<file path="src/rtl/packet_injector.sv">
`default_nettype none
// +----------------------------------------------------------------------------+
// | packet_injector                                                            |
// | NoC packet source: buffers whole packets, serialises them into flits and   |
// | follows credit-based flow control. Optional throttle: define               |
// | PACKET_INJECTOR_THROTTLE_EN to insert GAP idle cycles after each packet.   |
// | Revision: 1.0                                                              |
// +----------------------------------------------------------------------------+
module packet_injector #(
  parameter int CHANNEL_WIDTH = 16,
  parameter int FLITS         = 5,
  parameter int CREDITS       = 2,
  parameter int DEPTH         = 4,
  parameter int GAP           = 0
) (
  input  logic                             clk,
  input  logic                             reset,
  input  logic [FLITS*CHANNEL_WIDTH-1:0]   pkt_in,
  input  logic                             pkt_valid,
  output logic                             pkt_ready,
  input  logic                             credit_in,
  output logic [CHANNEL_WIDTH-1:0]         channel_out,
  output logic [31:0]                      packet_count,
  output logic [$clog2(CREDITS+1)-1:0]     credits,
  output logic                             credit_err
);

  localparam int PKT_W = FLITS * CHANNEL_WIDTH;
  localparam int AW    = $clog2(DEPTH);
  localparam int CRW   = $clog2(CREDITS + 1);
  localparam int IW    = $clog2(FLITS);

  localparam logic [CRW-1:0] CRED_MAX = CRW'(CREDITS);
  localparam logic [IW-1:0]  LAST_IDX = IW'(FLITS - 1);
  localparam logic [AW:0]    FULL_CNT = (AW + 1)'(DEPTH);

  if (FLITS < 2 || FLITS > 16 || DEPTH < 2 || (DEPTH & (DEPTH - 1)) != 0 ||
      CREDITS < 1 || GAP < 0) begin : g_param_check
    $error("packet_injector: illegal parameter combination");
  end

`ifdef PACKET_INJECTOR_THROTTLE_EN
  localparam int GW = (GAP > 0) ? $clog2(GAP + 1) : 1;
  typedef enum logic [1:0] {ST_IDLE = 2'd0, ST_SEND = 2'd1, ST_GAP = 2'd2} state_t;
  logic [GW-1:0] gap_q, gap_d;
`else
  typedef enum logic [1:0] {ST_IDLE = 2'd0, ST_SEND = 2'd1} state_t;
`endif

  state_t             state_q, state_d;
  logic [IW-1:0]      idx_q, idx_d;
  logic [PKT_W-1:0]   shift_q, shift_d;
  logic [CHANNEL_WIDTH-1:0] channel_out_q, channel_out_d;
  logic [31:0]        packet_count_q, packet_count_d;
  logic [CRW-1:0]     credits_q, credits_d;
  logic               credit_err_q, credit_err_d;

  logic [PKT_W-1:0]   mem_q [DEPTH];
  logic [AW-1:0]      wr_ptr_q, wr_ptr_d, rd_ptr_q, rd_ptr_d;
  logic [AW:0]        count_q, count_d;
  logic [PKT_W-1:0]   head;
  logic               fifo_empty;
  logic               push;
  logic               pop;

  assign pkt_ready  = (count_q != FULL_CNT);
  assign fifo_empty = (count_q == '0);
  assign push       = pkt_valid && pkt_ready;
  assign head       = mem_q[rd_ptr_q];

  always_comb begin
    state_d        = state_q;
    idx_d          = idx_q;
    shift_d        = shift_q;
    channel_out_d  = '0;
    packet_count_d = packet_count_q;
    credits_d      = credits_q;
    credit_err_d   = credit_err_q;
    pop            = 1'b0;
`ifdef PACKET_INJECTOR_THROTTLE_EN
    gap_d          = gap_q;
`endif

    unique case (state_q)
      ST_IDLE: begin
        // Credits are only consulted here, at packet boundaries.
        if (!fifo_empty && credits_q != '0) begin
          pop           = 1'b1;
          channel_out_d = head[CHANNEL_WIDTH-1:0];
          shift_d       = head >> CHANNEL_WIDTH;
          idx_d         = IW'(1);
          state_d       = ST_SEND;
        end
      end
      ST_SEND: begin
        channel_out_d = shift_q[CHANNEL_WIDTH-1:0];
        shift_d       = shift_q >> CHANNEL_WIDTH;
        idx_d         = idx_q + IW'(1);
        if (idx_q == LAST_IDX) begin
          packet_count_d = packet_count_q + 32'd1;
          idx_d          = '0;
`ifdef PACKET_INJECTOR_THROTTLE_EN
          if (GAP > 0) begin
            state_d = ST_GAP;
            gap_d   = GW'(GAP);
          end else begin
            state_d = ST_IDLE;
          end
`else
          state_d = ST_IDLE;
`endif
        end
      end
`ifdef PACKET_INJECTOR_THROTTLE_EN
      ST_GAP: begin
        // The final gap cycle is spent in IDLE deciding the next launch.
        if (gap_q <= GW'(1)) begin
          state_d = ST_IDLE;
        end else begin
          gap_d = gap_q - GW'(1);
        end
      end
`endif
      default: state_d = ST_IDLE;
    endcase

    if (pop && !credit_in) begin
      credits_d = credits_q - CRW'(1);
    end else if (!pop && credit_in) begin
      if (credits_q == CRED_MAX) begin
        credit_err_d = 1'b1;
      end else begin
        credits_d = credits_q + CRW'(1);
      end
    end
  end

  always_comb begin
    wr_ptr_d = wr_ptr_q;
    rd_ptr_d = rd_ptr_q;
    count_d  = count_q;
    if (push) wr_ptr_d = wr_ptr_q + AW'(1);
    if (pop)  rd_ptr_d = rd_ptr_q + AW'(1);
    case ({push, pop})
      2'b10:   count_d = count_q + (AW + 1)'(1);
      2'b01:   count_d = count_q - (AW + 1)'(1);
      default: count_d = count_q;
    endcase
  end

  always_ff @(posedge clk) begin
    if (push) mem_q[wr_ptr_q] <= pkt_in;
  end

  always_ff @(posedge clk) begin
    if (reset) begin
      state_q        <= ST_IDLE;
      idx_q          <= '0;
      shift_q        <= '0;
      channel_out_q  <= '0;
      packet_count_q <= '0;
      credits_q      <= CRED_MAX;
      credit_err_q   <= 1'b0;
      wr_ptr_q       <= '0;
      rd_ptr_q       <= '0;
      count_q        <= '0;
`ifdef PACKET_INJECTOR_THROTTLE_EN
      gap_q          <= '0;
`endif
    end else begin
      state_q        <= state_d;
      idx_q          <= idx_d;
      shift_q        <= shift_d;
      channel_out_q  <= channel_out_d;
      packet_count_q <= packet_count_d;
      credits_q      <= credits_d;
      credit_err_q   <= credit_err_d;
      wr_ptr_q       <= wr_ptr_d;
      rd_ptr_q       <= rd_ptr_d;
      count_q        <= count_d;
`ifdef PACKET_INJECTOR_THROTTLE_EN
      gap_q          <= gap_d;
`endif
    end
  end

  assign channel_out  = channel_out_q;
  assign packet_count = packet_count_q;
  assign credits      = credits_q;
  assign credit_err   = credit_err_q;

endmodule
`default_nettype wire

</file>
<file path="config.mk">
export PLATFORM = asap7
export DESIGN_NAME = packet_injector
export DESIGN_NICKNAME = d
export VERILOG_FILES = /design/src/rtl/packet_injector.sv
export SDC_FILE = /design/constraint.sdc
export NUM_CORES = 1
export LEC_CHECK = 0
export ABC_AREA = 1
export BUFFER_PORTS_ARGS = -buffer_cell BUFx2_ASAP7_75t_R
export CORE_MARGIN = 1
export CORE_UTILIZATION = 36
export CORNER = TC
export DETAILED_ROUTE_END_ITERATION = 12
export SYNTH_ARGS = -nofsm -noshare
export SYNTH_HDL_FRONTEND = slang
export SYNTH_SLANG_ARGS = --single-unit
</file>
<file path="constraint.sdc">
# times in ps, capacitances in fF
create_clock -name clk -period 462 [get_ports clk]
set_clock_uncertainty 20 [all_clocks]
set_input_delay 92.4 -clock clk [delete_from_list [all_inputs] [get_ports clk]]
set_output_delay 92.4 -clock clk [all_outputs]
set_load 1 [all_outputs]
</file>
Word-level counts from Yosys, hierarchy flattened

Memory sizes are Yosys's and may differ from the RTL's. A register that Yosys moved wholly into a read port is not among the register bits.
Index checks and enable logic that the tools add are counted.
Widths: inputs -> output; s select.

Shift operators: 0
Bitwise operators: 1
Multiply operators: 0
Mux-type cells: 20
Divide/modulo/power cells: 0
Reduce and logical (&&, ||, !) cells: 18
Magnitude comparators: 0
Equality and inequality tests: 9
Add/sub/neg operators: 8

Operators by type and width:

| cell                  | count |
|---|---|
| $pmux 80 s2           | 1 |
| $mux 80               | 1 |
| $add 32x1->32 const B | 1 |
| $pmux 16 s2           | 1 |
| $mux 16               | 1 |
| $mux 2                | 7 |
| $pmux 3 s2            | 2 |
| $reduce_and 2->1      | 4 |
| $reduce_bool 2->1     | 4 |
| $add 2x1->2 const B   | 3 |
| $add 3x1->3 const B   | 2 |
| $mux 3                | 2 |
| $ne 2x2->1 const B    | 3 |
| $eq 2x1->1 const B    | 2 |
| $eq 2x2->1 const B    | 2 |
| $logic_and 1x1->1     | 4 |
| $mux 1                | 4 |
| $pmux 2 s2            | 1 |
| $eq 3x3->1 const B    | 1 |
| $logic_not 1->1       | 3 |
| $logic_not 3->1       | 1 |
| $ne 3x3->1 const B    | 1 |
| $reduce_and 3->1      | 1 |
| $sub 3x1->3 const B   | 1 |
| 3 further kinds       | 3 |

Memory bits (read-only): 0
Memories kept: 1
Logic and storage cells: 67
Register bits: 143
Input port bits: 84
Output and inout bits: 52
Bits in latches: 0
Memory bits (writable): 320

Memories:

| memory | depth | bits a word | read ports | clocked after Yosys merged registers in | write ports | RTL line | text |
|---|---|---|---|---|---|---|---|
| mem_q  | 4     | 80          | 1          | 1                                       | 1           | 58       | `logic [PKT_W-1:0] mem_q [DEPTH];` |

Logic depth before layout (Yosys ltp)

Gate-level depths: netlist (run 1).

Depth after elaboration: 9
Gate-level depth with buffers: 11
Mapped depth without buffers: 9

Least setup slack after synthesis (run 1)

No wires, ideal clock.

Kind: reg-to-reg
Start point: reg count_q[0]
End point: mem mem_q[3][1] in the netlist's numbering
Data required time: 421.9 ps
Arrival time: 283.3 ps
Cell stages (with the launch flop): 12
Path slack: 138.6 ps
Cells stage by stage: DFFHQNx1 > NAND2x2 > INVx3 > NAND2x2 > NAND2x2 > NOR2x2 > NAND2x2 > INVx2 > BUFx12f > BUFx6f > NOR2x1 > AO21x1

Cells in the longest elaborated chain, start to end: 4

RTL lines:

| element                      | RTL line | text |
|---|---|---|
| from (decl)                  | 60       | `logic [AW:0] count_q, count_d;` |
| from (signal assigned)       | 180      | `count_q <= count_d;` |
| $ne 3x3->1                   | 66       | `assign pkt_ready = (count_q != FULL_CNT);` |
| net pkt_ready                | 20       | `output logic pkt_ready,` |
| $logic_and 1x1->1            | 68       | `assign push = pkt_valid && pkt_ready;` |
| $mux 1                       | 152      | `if (push) mem_q[wr_ptr_q] <= pkt_in;` |
| $mux 1 (implied by the code) | 152      |  |
| to (decl)                    | 58       |  |

The timed path passes the listed nets, and every way through them passes these cells.

Worst setup path in the final report (run 1)

Start point: reg count_q[0]
End point: mem mem_q[0][51] in the netlist's numbering

Cells in the longest elaborated chain, start to end: 4

RTL lines:

| element                      | RTL line |
|---|---|
| $ne 3x3->1                   | 66 |
| $logic_and 1x1->1            | 68 |
| $mux 1                       | 152 |
| $mux 1 (implied by the code) | 152 |

No other way between the ends.

==> impl_results.html, run 1 <==
<table>
<tr><th>Metric</th><th>Value</th></tr>
<tr><th colspan="2">Min path</th></tr>
<tr><td>Min-delay worst type</td><td>in2reg</td></tr>
<tr><th colspan="2">Die</th></tr>
<tr><td>Initial Utilization</td><td>0.364</td></tr>
<tr><td>Die outline area</td><td>936 um2</td></tr>
<tr><td>Die width</td><td>30.6 um</td></tr>
<tr><td>Total core area</td><td>810 um2</td></tr>
<tr><td>I/O pins</td><td>136</td></tr>
<tr><td>Die extent in y</td><td>30.6 um</td></tr>
<tr><td>Placement Rows</td><td>105</td></tr>
<tr><th colspan="2">Place</th></tr>
<tr><td>HPWL after DPL</td><td>4.06 mm</td></tr>
<tr><td>GPL Wtd Cong</td><td>0.535</td></tr>
<tr><td>Number of port buffers</td><td>135</td></tr>
<tr><td>Post-Place Cell Area</td><td>304 um2</td></tr>
<tr><th colspan="2">Global routing</th></tr>
<tr><td>Total congestion overflow</td><td>0</td></tr>
<tr><td>Pin count of the biggest net entering global routing</td><td>161</td></tr>
<tr><td>M4 Usage GRT</td><td>0.0130</td></tr>
<tr><td>Vias in the first global route</td><td>18.1k</td></tr>
<tr><td>Wire length of the first global-routing pass</td><td>9.66 mm</td></tr>
<tr><td>M2 layer usage reported by global route</td><td>0.194</td></tr>
<tr><td>Grt M3 use</td><td>0.163</td></tr>
<tr><td>Global routing's busiest layer</td><td>M2</td></tr>
<tr><td>Overall fraction of global-route tracks in use</td><td>0.0791</td></tr>
<tr><th colspan="2">Worst setup path</th></tr>
<tr><td>Type of element capturing the critical path</td><td>flop</td></tr>
<tr><td>Setup slack, reg-to-reg</td><td>32 ps</td></tr>
<tr><td>Kind of start point of the critical path</td><td>flop</td></tr>
<tr><td>Arrival time of data at the critical path endpoint</td><td>499 ps</td></tr>
<tr><td>Highest net fanout along the worst path</td><td>82</td></tr>
<tr><td>Critical Setup Path Class</td><td>reg2reg</td></tr>
<tr><td>CP required</td><td>531 ps</td></tr>
<tr><th colspan="2">Timing</th></tr>
<tr><td>RSZ-0062 raised after global routing</td><td>false</td></tr>
<tr><td>Hold Vio Cnt, Final</td><td>0</td></tr>
<tr><td>Final Cycle Share</td><td>0.931</td></tr>
<tr><td>Pins over their slew limit</td><td>0</td></tr>
<tr><td>Hold_ws</td><td>10.5 ps</td></tr>
<tr><td>Slew @ Worst Pin</td><td>314 ps</td></tr>
<tr><td>Final number of setup-violating endpoints</td><td>0</td></tr>
<tr><td>Relative slew margins</td><td>0.0199</td></tr>
<tr><td>Setup Total Neg Slack</td><td>0 ps</td></tr>
<tr><td>Min Tclk post-route</td><td>430 ps</td></tr>
<tr><td>Fmax</td><td>2.33 GHz</td></tr>
<tr><th colspan="2">Clocking</th></tr>
<tr><td>H-tree depth</td><td>1</td></tr>
<tr><td>Buffer levels on the longest clock path</td><td>3</td></tr>
<tr><td>Num CTS Buffers</td><td>26</td></tr>
<tr><td>TritonCTS Sinks</td><td>448</td></tr>
<tr><td>Root buffer cell</td><td>BUFx8</td></tr>
<tr><td>Setup repair bufs after CTS</td><td>0</td></tr>
<tr><td>Clock tree from TritonCTS</td><td>built</td></tr>
<tr><td>Clock network latency to the later pin of the worst-skew pair</td><td>103 ps</td></tr>
<tr><td>CTS clk-pin slew, worst paths</td><td>22 ps</td></tr>
<tr><th colspan="2">Flow run</th></tr>
<tr><td>Maxcap violations</td><td>0</td></tr>
<tr><th colspan="2">Detailed routing</th></tr>
<tr><td>First-pass iteration count of the detailed router</td><td>4</td></tr>
<tr><td>Average wire length per cell after detail routing</td><td>2.32 um</td></tr>
<tr><td>Post-Route WL</td><td>6.21 mm</td></tr>
<tr><td>Routed length on M4</td><td>389 um</td></tr>
<tr><td>DR DRC count</td><td>0</td></tr>
<tr><td>Sum of M3 wire segment lengths after detailed routing</td><td>3.00 mm</td></tr>
<tr><td>Total via count in the routed design</td><td>19.2k</td></tr>
<tr><td>Routed length on M2</td><td>2.65 mm</td></tr>
<tr><td>Number of routed nets with antenna violations</td><td>0</td></tr>
<tr><td>Number of DRC markers in iteration 0</td><td>383</td></tr>
<tr><td>Per-cell via count in the routed design</td><td>7.16</td></tr>
<tr><th colspan="2">Synth</th></tr>
<tr><td>Synth unique cells</td><td>32</td></tr>
<tr><td>Mean Syn Cell Area</td><td>0.129 um2</td></tr>
<tr><td>Seq/Total Area, Yosys</td><td>0.444</td></tr>
<tr><td>Mapped Cells</td><td>2288</td></tr>
<tr><td>Number of synthesized register bits</td><td>448</td></tr>
<tr><td>Primary flip-flop cell chosen by synthesis mapping</td><td>DFFHQNx1</td></tr>
<tr><td>Asr flop ratio synth</td><td>0</td></tr>
<tr><td>Number of nets in the synthesized netlist</td><td>2372</td></tr>
<tr><td>Number of warnings printed during yosys synthesis</td><td>1</td></tr>
<tr><td>Post-Syn Area</td><td>294 um2</td></tr>
<tr><th colspan="2">Finish</th></tr>
<tr><td>Area Growth Syn to Fin</td><td>9.06%</td></tr>
<tr><td>Fin area</td><td>321 um2</td></tr>
<tr><td>Antenna diode count</td><td>0</td></tr>
<tr><td># fillers</td><td>3931</td></tr>
<tr><td>Fraction of final layout cells sized beyond drive strength 1</td><td>0.160</td></tr>
<tr><td>Number of nets in the layout</td><td>2483</td></tr>
<tr><th colspan="2">Pwr</th></tr>
<tr><td>Cell leakage power</td><td>261 nW</td></tr>
<tr><td>Worst IR drop on VDD</td><td>7480 uV</td></tr>
<tr><td>Power Density</td><td>16800 nW/um2</td></tr>
<tr><th colspan="2">Status</th></tr>
<tr><td>Status</td><td>finished clean</td></tr>
</table>
sequential cells by signal, indices dropped and copies added (netlist names), named ones only:
| register | count |
|---|---|
| shift_q | 64 |
| idx_q | 3 |
| packet_count | 32 |
| count_q | 3 |
| credit_err | 1 |
| credits | 2 |
| wr_ptr_q | 2 |
| mem_q | 320 |
| rd_ptr_q | 2 |
| state_q | 1 |
| channel_out | 16 |
cell families (layout without fill, tap and decap cells):
| family | Yosys count | in the layout | share of synthesized area |
|---|---|---|---|
| xor gates and xnor gates | 2 | 2 | 0.00109 |
| AOI/OAI and AO/OA | 763 | 763 | 0.259 |
| buffers and inverters | 342 | 473 | 0.0712 |
| DFF | 448 | 448 | 0.444 |
| and+or+nand+nor | 733 | 733 | 0.226 |
path summary, 6_finish.rpt:
kind | startpoint | end | depth (start not counted)
setup / recovery | count_q[0] | mem_q[0][51] | 9
setup reg to reg | count_q[0] | mem_q[0][51] | 9
hold / removal | pkt_in[64] | mem_q[3][64] | 3
hold reg to reg | shift_q[0] | channel_out[0] | 3
stage by stage:
| stage | std cells | setup WS (ps) | util | total power, W |
|---|---|---|---|---|
| after floorplan | 2288 | 139 | - | 0.00425 |
| after global placement | 2554 | 78.3 | 0.375 | 0.00450 |
| after detailed placement | 2554 | 72.7 | 0.375 | 0.00452 |
| after CTS | 2682 | 66.2 | 0.397 | 0.00542 |
| after global routing | 2682 | 32.4 | 0.397 | 0.00558 |
| final | 2682 | 32.1 | 0.397 | 0.00540 |
final cells by class:
type                       instances  area, um2  share of cell area
tap                              263       7.67              0.0239
timing repair buffer             251       20.4              0.0634
clock buffer                      44       10.9              0.0339
clock inverter                     4      0.875             0.00272
inverter                         174       7.83              0.0244
sequential                       448        131               0.407
multi-input combinational       1498        143               0.445
critical path, stage by stage (launching register included):
cell	delay (ps)
DFFHQNx1	72
NAND2x2	28
INVx3	15
NAND2x2	16
NAND2x2	22
INVx2	14
AND3x1	34
BUFx10	32
NOR2x1	36
AO21x1	30
power breakdown:
part / internal, W / switching [W]
sequential: 0.00208 / 0.000345
clock: 0.000493 / 0.000414
combinational: 0.000955 / 0.00111
total: 0.00353 / 0.00187
layout by cell type (no fill, tap or decap), types with 2 or more instances in the layout:
| master | synthesis | layout |
|---|---|---|
| BUFx8 | 0 | 3 |
| NAND3x1 | 17 | 17 |
| NAND2x1 | 263 | 263 |
| INVx2 | 3 | 5 |
| AOI22x1 | 14 | 14 |
| INVx4 | 0 | 2 |
| AO32x1 | 46 | 46 |
| OR3x1 | 7 | 7 |
| AO21x1 | 459 | 459 |
| INVx1 | 170 | 165 |
| BUFx10 | 0 | 7 |
| DFFHQNx1 | 448 | 447 |
| INVx3 | 1 | 4 |
| BUFx24 | 0 | 4 |
| BUFx16f | 0 | 23 |
| BUFx6f | 10 | 10 |
| AOI21x1 | 139 | 139 |
| NAND2x2 | 4 | 4 |
| OAI21x1 | 23 | 23 |
| AND2x2 | 24 | 24 |
| BUFx3 | 7 | 21 |
| BUFx4f | 0 | 7 |
| OA21x2 | 44 | 44 |
| AO22x1 | 34 | 34 |
| NOR3x1 | 9 | 9 |
| AND4x1 | 2 | 2 |
| BUFx2 | 150 | 220 |
| OR2x2 | 2 | 2 |
| AND3x1 | 63 | 63 |
| AOI211x1 | 3 | 3 |
| NOR2x1 | 339 | 339 |
synth_stat cells (14+ instances only):
master,count,area share
NAND2x1,263,0.078
AOI21x1,139,0.055
AO21x1,459,0.14
BUFx2,150,0.037
AND3x1,63,0.019
INVx1,170,0.025
NOR2x1,339,0.10
AND2x2,24,0.0071
DFFHQNx1,448,0.44
AOI22x1,14,0.0069
AO32x1,46,0.018
OA21x2,44,0.015
NAND3x1,17,0.0093
AO22x1,34,0.015
OAI21x1,23,0.0091
what timing repair did:
item                       in CTS  in global routing
gates resized for setup         0                  0
hold buffers                   80                  0
setup endpoints to repair       0                  0
hold endpoints to repair      282                  0
per-layer routing:
layer  share of wire  vias to the layer above
M7                 0                        -
M6                 0                        0
M5             0.027                        2
M4             0.063                      113
M3              0.48                      738
M2              0.43                    10600
M1                 -                     7772
Power figures use the tool's default switching activity.
==> run 2: changes to the inputs <==
CORE_ASPECT_RATIO = 1.5   (was not set)
==> impl_results.html, run 2 (synthesis results as in run 1) <==
<table>
<tr><th>Metric</th><th>Value</th></tr>
<tr><th colspan="2">Clocking</th></tr>
<tr><td>Root buffer cell</td><td>BUFx8</td></tr>
<tr><td>Hold buffer count at cts</td><td>62</td></tr>
<tr><td>Setup repair bufs after CTS</td><td>0</td></tr>
<tr><td>Number of resized instances in the post-cts repair step</td><td>0</td></tr>
<tr><td>Num CTS Buffers</td><td>24</td></tr>
<tr><td>Clock network latency to the later pin of the worst-skew pair</td><td>97 ps</td></tr>
<tr><td>CTS clk-pin slew, worst paths</td><td>20 ps</td></tr>
<tr><td>H-tree depth</td><td>1</td></tr>
<tr><td>Clock tree from TritonCTS</td><td>built</td></tr>
<tr><td>Buffer levels on the longest clock path</td><td>3</td></tr>
<tr><td>TritonCTS Sinks</td><td>448</td></tr>
<tr><th colspan="2">Detailed routing</th></tr>
<tr><td>Per-cell via count in the routed design</td><td>7.30</td></tr>
<tr><td>Number of routed nets with antenna violations</td><td>0</td></tr>
<tr><td>Average wire length per cell after detail routing</td><td>2.43 um</td></tr>
<tr><td>Routed length on M4</td><td>422 um</td></tr>
<tr><td>DR DRC count</td><td>0</td></tr>
<tr><td>Sum of M3 wire segment lengths after detailed routing</td><td>3.43 mm</td></tr>
<tr><td>First-pass iteration count of the detailed router</td><td>4</td></tr>
<tr><td>Number of DRC markers in iteration 0</td><td>370</td></tr>
<tr><td>Routed length on M2</td><td>2.49 mm</td></tr>
<tr><td>Total via count in the routed design</td><td>19.5k</td></tr>
<tr><td>Post-Route WL</td><td>6.47 mm</td></tr>
<tr><th colspan="2">Pwr</th></tr>
<tr><td>Power Density</td><td>16700 nW/um2</td></tr>
<tr><td>Worst IR drop on VDD</td><td>6460 uV</td></tr>
<tr><td>Portion of total power attributed to the clock network</td><td>0.151</td></tr>
<tr><td>Cell leakage power</td><td>259 nW</td></tr>
<tr><td>Net switching share of the total power</td><td>0.350</td></tr>
<tr><td>Proportion of power drawn by flip-flops and latches</td><td>0.456</td></tr>
<tr><td>Internal power</td><td>0.00346 W</td></tr>
<tr><td>Sw Pwr</td><td>0.00186 W</td></tr>
<tr><td>Overall power consumption</td><td>0.00532 W</td></tr>
<tr><td>Part of the power in combinational logic</td><td>0.393</td></tr>
<tr><th colspan="2">Die</th></tr>
<tr><td>Placement Rows</td><td>129</td></tr>
<tr><td>Die extent in y</td><td>37.0 um</td></tr>
<tr><td>I/O pins</td><td>136</td></tr>
<tr><td>Die width</td><td>25.4 um</td></tr>
<tr><td>Die outline area</td><td>939 um2</td></tr>
<tr><td>Initial Utilization</td><td>0.363</td></tr>
<tr><td>Total core area</td><td>811 um2</td></tr>
<tr><th colspan="2">Min path</th></tr>
<tr><td>Min-delay worst type</td><td>in2reg</td></tr>
<tr><td>Hold wc startpoint</td><td>pkt_in[18]</td></tr>
<tr><th colspan="2">Timing</th></tr>
<tr><td>Final number of setup-violating endpoints</td><td>0</td></tr>
<tr><td>Relative slew margins</td><td>0.301</td></tr>
<tr><td>Min Tclk post-route</td><td>399 ps</td></tr>
<tr><td>Hold Vio Cnt, Final</td><td>0</td></tr>
<tr><td>RSZ-0062 raised after global routing</td><td>false</td></tr>
<tr><td>Setup Total Neg Slack</td><td>0 ps</td></tr>
<tr><td>Fmax</td><td>2.51 GHz</td></tr>
<tr><td>Final Cycle Share</td><td>0.863</td></tr>
<tr><td>Pins over their slew limit</td><td>0</td></tr>
<tr><td>Slew @ Worst Pin</td><td>224 ps</td></tr>
<tr><th colspan="2">Status</th></tr>
<tr><td>Status</td><td>finished clean</td></tr>
<tr><th colspan="2">Global routing</th></tr>
<tr><td>Pin count of the biggest net entering global routing</td><td>161</td></tr>
<tr><td>Overall fraction of global-route tracks in use</td><td>0.0816</td></tr>
<tr><td>Total congestion overflow</td><td>0</td></tr>
<tr><td>Vias in the first global route</td><td>18.2k</td></tr>
<tr><td>Wire length of the first global-routing pass</td><td>9.88 mm</td></tr>
<tr><th colspan="2">Finish</th></tr>
<tr><td>Most frequent cells in the layout</td><td>AO21x1, DFFHQNx1, NOR2x1</td></tr>
<tr><td>Area Growth Syn to Fin</td><td>8.23%</td></tr>
<tr><td>Final core utilization</td><td>0.393</td></tr>
<tr><td>Max reg flops</td><td>320</td></tr>
<tr><td>Largest Register</td><td>mem_q</td></tr>
<tr><td>Most frequent standard cell in the layout excluding fill and tap cells</td><td>AO21x1</td></tr>
<tr><td>Antenna diode count</td><td>0</td></tr>
<tr><td>Fraction of final layout cells sized beyond drive strength 1</td><td>0.156</td></tr>
<tr><td>Number of nets in the layout</td><td>2474</td></tr>
<tr><td># fillers</td><td>3874</td></tr>
<tr><th colspan="2">Worst setup path</th></tr>
<tr><td>Critical Setup Path Class</td><td>reg2reg</td></tr>
<tr><td>Type of element capturing the critical path</td><td>flop</td></tr>
<tr><td>Arrival time of data at the critical path endpoint</td><td>463 ps</td></tr>
<tr><td>Highest net fanout along the worst path</td><td>32</td></tr>
<tr><td>CP required</td><td>527 ps</td></tr>
<tr><td>Critical R2R Launch</td><td>count_q[0]</td></tr>
<tr><td>Kind of start point of the critical path</td><td>flop</td></tr>
<tr><td>Worst setup path start</td><td>count_q[0]</td></tr>
<tr><th colspan="2">Place</th></tr>
<tr><td>GPL Wtd Cong</td><td>0.553</td></tr>
<tr><td>HPWL after DPL</td><td>4.27 mm</td></tr>
<tr><td>Number of port buffers</td><td>135</td></tr>
<tr><th colspan="2">Flow run</th></tr>
<tr><td>Maxcap violations</td><td>0</td></tr>
</table>
[run 2: power by group through the flow]
stage	sequential, W	combinational, W	clock (W)
after global placement	0.00247	0.00206	0
after CTS	0.00243	0.00210	0.000812
after detailed placement	0.00247	0.00208	0
after floorplan	0.00243	0.00182	0
after global routing	0.00245	0.00220	0.000843
final	0.00243	0.00209	0.000803
[run 2: final timing paths]
kind                                     end  cells past startpoint  slack (ps)
worst max register to register  mem_q[1][41]                      9          63
worst min-delay path            mem_q[0][18]                      2           5
worst min register to register   shift_q[25]                      3          41
worst max-delay path            mem_q[1][41]                      9          63
[run 2: area by class of cell]
class | instances | area, um2 | area share
flip-flops and latches | 448 | 131 | 0.410
multi-input cells | 1498 | 143 | 0.448
repair buffers | 244 | 20.4 | 0.0639
well taps | 258 | 7.52 | 0.0236
inverters | 174 | 7.83 | 0.0246
clock buffers | 41 | 9.32 | 0.0292
clock inverters | 2 | 0.146 | 0.000457
[run 2: routing by layer]
layer | vias to the layer above | track usage | part of all wire
M1 | 7751 | - | -
M2 | 10800 | 0.181 | 0.38
M3 | 788 | 0.186 | 0.53
M4 | 92 | 0.0123 | 0.065
M5 | 0 | 0.0128 | 0.020
M6 | 0 | 0 | 0
M7 | - | 0 | 0
[run 2: metrics by stage]
step	cells	cell area (um2)	setup slack (ps)	hold slack, ps
floorplan	2288	294	139	43.7
global placement	2552	304	94.1	46.0
detailed placement	2552	304	87.5	45.9
CTS	2657	318	82.5	0.356
global route	2665	319	52.4	0.209
finish	2665	319	63.5	5.28
[run 2: worst max-delay path, cell delays in order (launching register included)]
cell	delay, ps
DFFHQNx1	72
NAND2x2	28
INVx3	15
NAND2x2	16
NAND2x2	22
NOR2x2	36
AND2x4	60
BUFx6f	43
NOR2x1	20
AO21x1	24
==> run 3: changes to the inputs <==
ABC_AREA = not set   (was 1)
CORE_MARGIN = 2   (was 1)
==> impl_results.html, run 3 <==
<table>
<tr><th>Metric</th><th>Value</th></tr>
<tr><th colspan="2">Global routing</th></tr>
<tr><td>Vias in the first global route</td><td>16.9k</td></tr>
<tr><td>Overall fraction of global-route tracks in use</td><td>0.0668</td></tr>
<tr><td>Pin count of the biggest net entering global routing</td><td>121</td></tr>
<tr><td>Wire length of the first global-routing pass</td><td>9.13 mm</td></tr>
<tr><td>Total congestion overflow</td><td>0</td></tr>
<tr><th colspan="2">Worst setup path</th></tr>
<tr><td>Arrival time of data at the critical path endpoint</td><td>483 ps</td></tr>
<tr><td>Delay of the slowest cell on the worst path</td><td>121 ps</td></tr>
<tr><td>Critical path, cell by cell</td><td>BUFx24 &gt; OA211x2 &gt; OA21x2 &gt; OA21x2</td></tr>
<tr><td>CP required</td><td>531 ps</td></tr>
<tr><td>Kind of start point of the critical path</td><td>flop</td></tr>
<tr><td>Highest net fanout along the worst path</td><td>108</td></tr>
<tr><td>Type of element capturing the critical path</td><td>flop</td></tr>
<tr><td>Critical Setup Path Class</td><td>reg2reg</td></tr>
<tr><td>Standard cell with the maximum stage delay on the critical path</td><td>DFFHQNx3</td></tr>
<tr><td>Most used cell along the critical path</td><td>OA21x2</td></tr>
<tr><th colspan="2">Clocking</th></tr>
<tr><td>Clock tree from TritonCTS</td><td>built</td></tr>
<tr><td>Num CTS Buffers</td><td>24</td></tr>
<tr><td>Buffer levels on the longest clock path</td><td>3</td></tr>
<tr><td>Clock network latency to the later pin of the worst-skew pair</td><td>96 ps</td></tr>
<tr><td>Hold buffer count at cts</td><td>78</td></tr>
<tr><td>H-tree depth</td><td>1</td></tr>
<tr><td>Number of resized instances in the post-cts repair step</td><td>0</td></tr>
<tr><td>CTS clk-pin slew, worst paths</td><td>18 ps</td></tr>
<tr><td>Setup repair bufs after CTS</td><td>0</td></tr>
<tr><td>TritonCTS Sinks</td><td>448</td></tr>
<tr><td>Root buffer cell</td><td>BUFx8</td></tr>
<tr><th colspan="2">Die</th></tr>
<tr><td>Initial Utilization</td><td>0.364</td></tr>
<tr><td>Placement Rows</td><td>127</td></tr>
<tr><td>Die width</td><td>27.0 um</td></tr>
<tr><td>I/O pins</td><td>136</td></tr>
<tr><td>Die outline area</td><td>1040 um2</td></tr>
<tr><td>Total core area</td><td>787 um2</td></tr>
<tr><td>Die extent in y</td><td>38.6 um</td></tr>
<tr><th colspan="2">Timing</th></tr>
<tr><td>Hold_ws</td><td>16.7 ps</td></tr>
<tr><td>Relative slew margins</td><td>0.175</td></tr>
<tr><td>Final number of setup-violating endpoints</td><td>0</td></tr>
<tr><td>RSZ-0062 raised after global routing</td><td>false</td></tr>
<tr><td>Slew @ Worst Pin</td><td>264 ps</td></tr>
<tr><td>Min Tclk post-route</td><td>414 ps</td></tr>
<tr><td>Setup WS post-layout</td><td>47.9 ps</td></tr>
<tr><td>Hold Vio Cnt, Final</td><td>0</td></tr>
<tr><td>Setup Total Neg Slack</td><td>0 ps</td></tr>
<tr><td>Pins over their slew limit</td><td>0</td></tr>
<tr><td>Final Cycle Share</td><td>0.896</td></tr>
<tr><td>Fmax</td><td>2.41 GHz</td></tr>
<tr><th colspan="2">Min path</th></tr>
<tr><td>Min-delay worst type</td><td>in2reg</td></tr>
<tr><th colspan="2">Synth</th></tr>
<tr><td>Leading area contributor after synthesis</td><td>DFFHQNx1</td></tr>
<tr><td>Most common cell in the netlist</td><td>DFFHQNx1</td></tr>
<tr><td>Dominant combinational cell family by area after synthesis</td><td>simple AND/OR/NAND/NOR gates</td></tr>
<tr><td>Most frequent cells after synthesis</td><td>DFFHQNx1, NOR2x1, AO21x1</td></tr>
<tr><td>Asr flop ratio synth</td><td>0</td></tr>
<tr><td>Mapped Cells</td><td>2220</td></tr>
<tr><td>Seq/Total Area, Yosys</td><td>0.456</td></tr>
<tr><td>Portion of synthesized cell area occupied by the leading cell type</td><td>0.456</td></tr>
<tr><td>Compound-gate portion of the synthesized area</td><td>0.212</td></tr>
<tr><td>Post-Syn Area</td><td>287 um2</td></tr>
<tr><td>Cell types with the largest area share after synthesis</td><td>DFFHQNx1, NOR2x1, AO21x1, OA211x2, NAND2x1</td></tr>
<tr><td>Synth unique cells</td><td>26</td></tr>
<tr><td>Simple-Gate Fraction of Synth Area</td><td>0.237</td></tr>
<tr><td>Number of synthesized register bits</td><td>448</td></tr>
<tr><td>Mean Syn Cell Area</td><td>0.129 um2</td></tr>
<tr><td>Number of nets in the synthesized netlist</td><td>2304</td></tr>
<tr><td>Xor/xnor cell area share of the yosys netlist</td><td>0.0168</td></tr>
<tr><td>Adder and majority gate portion of the synthesized area</td><td>0</td></tr>
<tr><td>Number of warnings printed during yosys synthesis</td><td>1</td></tr>
<tr><td>Primary flip-flop cell chosen by synthesis mapping</td><td>DFFHQNx1</td></tr>
<tr><th colspan="2">Detailed routing</th></tr>
<tr><td>Average wire length per cell after detail routing</td><td>2.31 um</td></tr>
<tr><td>Per-cell via count in the routed design</td><td>7.09</td></tr>
<tr><td>Total via count in the routed design</td><td>18.4k</td></tr>
<tr><td>Number of routed nets with antenna violations</td><td>0</td></tr>
<tr><td>DR DRC count</td><td>0</td></tr>
<tr><td>Number of DRC markers in iteration 0</td><td>544</td></tr>
<tr><td>First-pass iteration count of the detailed router</td><td>4</td></tr>
<tr><td>Post-Route WL</td><td>5.99 mm</td></tr>
<tr><th colspan="2">Pwr</th></tr>
<tr><td>Power Density</td><td>17600 nW/um2</td></tr>
<tr><td>Overall power consumption</td><td>0.00548 W</td></tr>
<tr><td>Worst IR drop on VDD</td><td>5390 uV</td></tr>
<tr><td>Cell leakage power</td><td>258 nW</td></tr>
<tr><th colspan="2">Finish</th></tr>
<tr><td>Most frequent standard cell in the layout excluding fill and tap cells</td><td>DFFHQNx1</td></tr>
<tr><td>Area Growth Syn to Fin</td><td>8.97%</td></tr>
<tr><td>Number of nets in the layout</td><td>2408</td></tr>
<tr><td>Max reg flops</td><td>320</td></tr>
<tr><td>Largest Register</td><td>mem_q</td></tr>
<tr><td>Final core utilization</td><td>0.397</td></tr>
<tr><td>Most frequent cells in the layout</td><td>DFFHQNx1, NOR2x1, AO21x1</td></tr>
<tr><td>Fraction of final layout cells sized beyond drive strength 1</td><td>0.255</td></tr>
<tr><td># fillers</td><td>3716</td></tr>
<tr><td>Antenna diode count</td><td>0</td></tr>
<tr><th colspan="2">Status</th></tr>
<tr><td>Status</td><td>finished clean</td></tr>
<tr><th colspan="2">Place</th></tr>
<tr><td>Number of port buffers</td><td>135</td></tr>
<tr><td>GPL Wtd Cong</td><td>0.549</td></tr>
<tr><td>HPWL after DPL</td><td>3.95 mm</td></tr>
<tr><td>Dpl ws</td><td>104 ps</td></tr>
<tr><th colspan="2">Flow run</th></tr>
<tr><td>Maxcap violations</td><td>0</td></tr>
</table>
run 3: logic make-up (layout without fill, tap and decap cells):
group | Yosys count | count (layout)
xor+xnor | 29 | 29
buf+inv | 391 | 513
compound gates | 582 | 582
simple gates | 770 | 770
flops | 448 | 448
run 3: final cells by class:
type / instances / area, um2 / share of cell area
flip-flops and latches: 448 / 131 / 0.418
clock inverters: 5 / 0.408 / 0.00131
well taps: 254 / 7.41 / 0.0237
inverters: 223 / 9.78 / 0.0313
multi-input cells: 1381 / 134 / 0.428
repair buffers: 246 / 20.4 / 0.0654
clock buffers: 39 / 9.94 / 0.0318
run 3: final timing paths:
check | cells after the start | start | end | slack, ps
min reg2reg | 2 | shift_q[50] | shift_q[50] | 46
max | 4 | flop | channel_out[9] | 48
min | 3 | pkt_in[59] | mem_q[1][59] | 17
max reg2reg | 4 | flop | channel_out[9] | 48
run 3: metal layers:
metal | share of wire | global-route usage | vias to the layer above | wire (um)
M1 | - | - | 7520 | -
M7 | 0 | 0 | - | 0
M5 | 0.024 | 0.0139 | 2 | 146
M6 | 0 | 0 | 0 | 0
M3 | 0.49 | 0.141 | 643 | 2960
M2 | 0.42 | 0.155 | 10200 | 2490
M4 | 0.065 | 0.0119 | 77 | 387
run 3: metrics by stage:
| step | instance area, um2 | std cells |
|---|---|---|
| 2_1_floorplan | 287 | 2220 |
| 3_3_place_gp | 296 | 2472 |
| 3_5_place_dp | 296 | 2472 |
| 4_1_cts | 312 | 2594 |
| 5_1_grt | 312 | 2596 |
| 6_report | 312 | 2596 |
run 3: where the power goes:
part           total (W)  internal [W]  switching [W]  leakage [nW]
clock           0.000848      0.000451       0.000396          15.7
sequential       0.00250       0.00210       0.000396           102
combinational    0.00214       0.00114       0.000993           140
run 3: critical path: cells and delay by family (launching register included):
family	cells	cell delay, ps
DFF	1	121
buffers and inverters	1	58
AOI/OAI and AO/OA	3	130
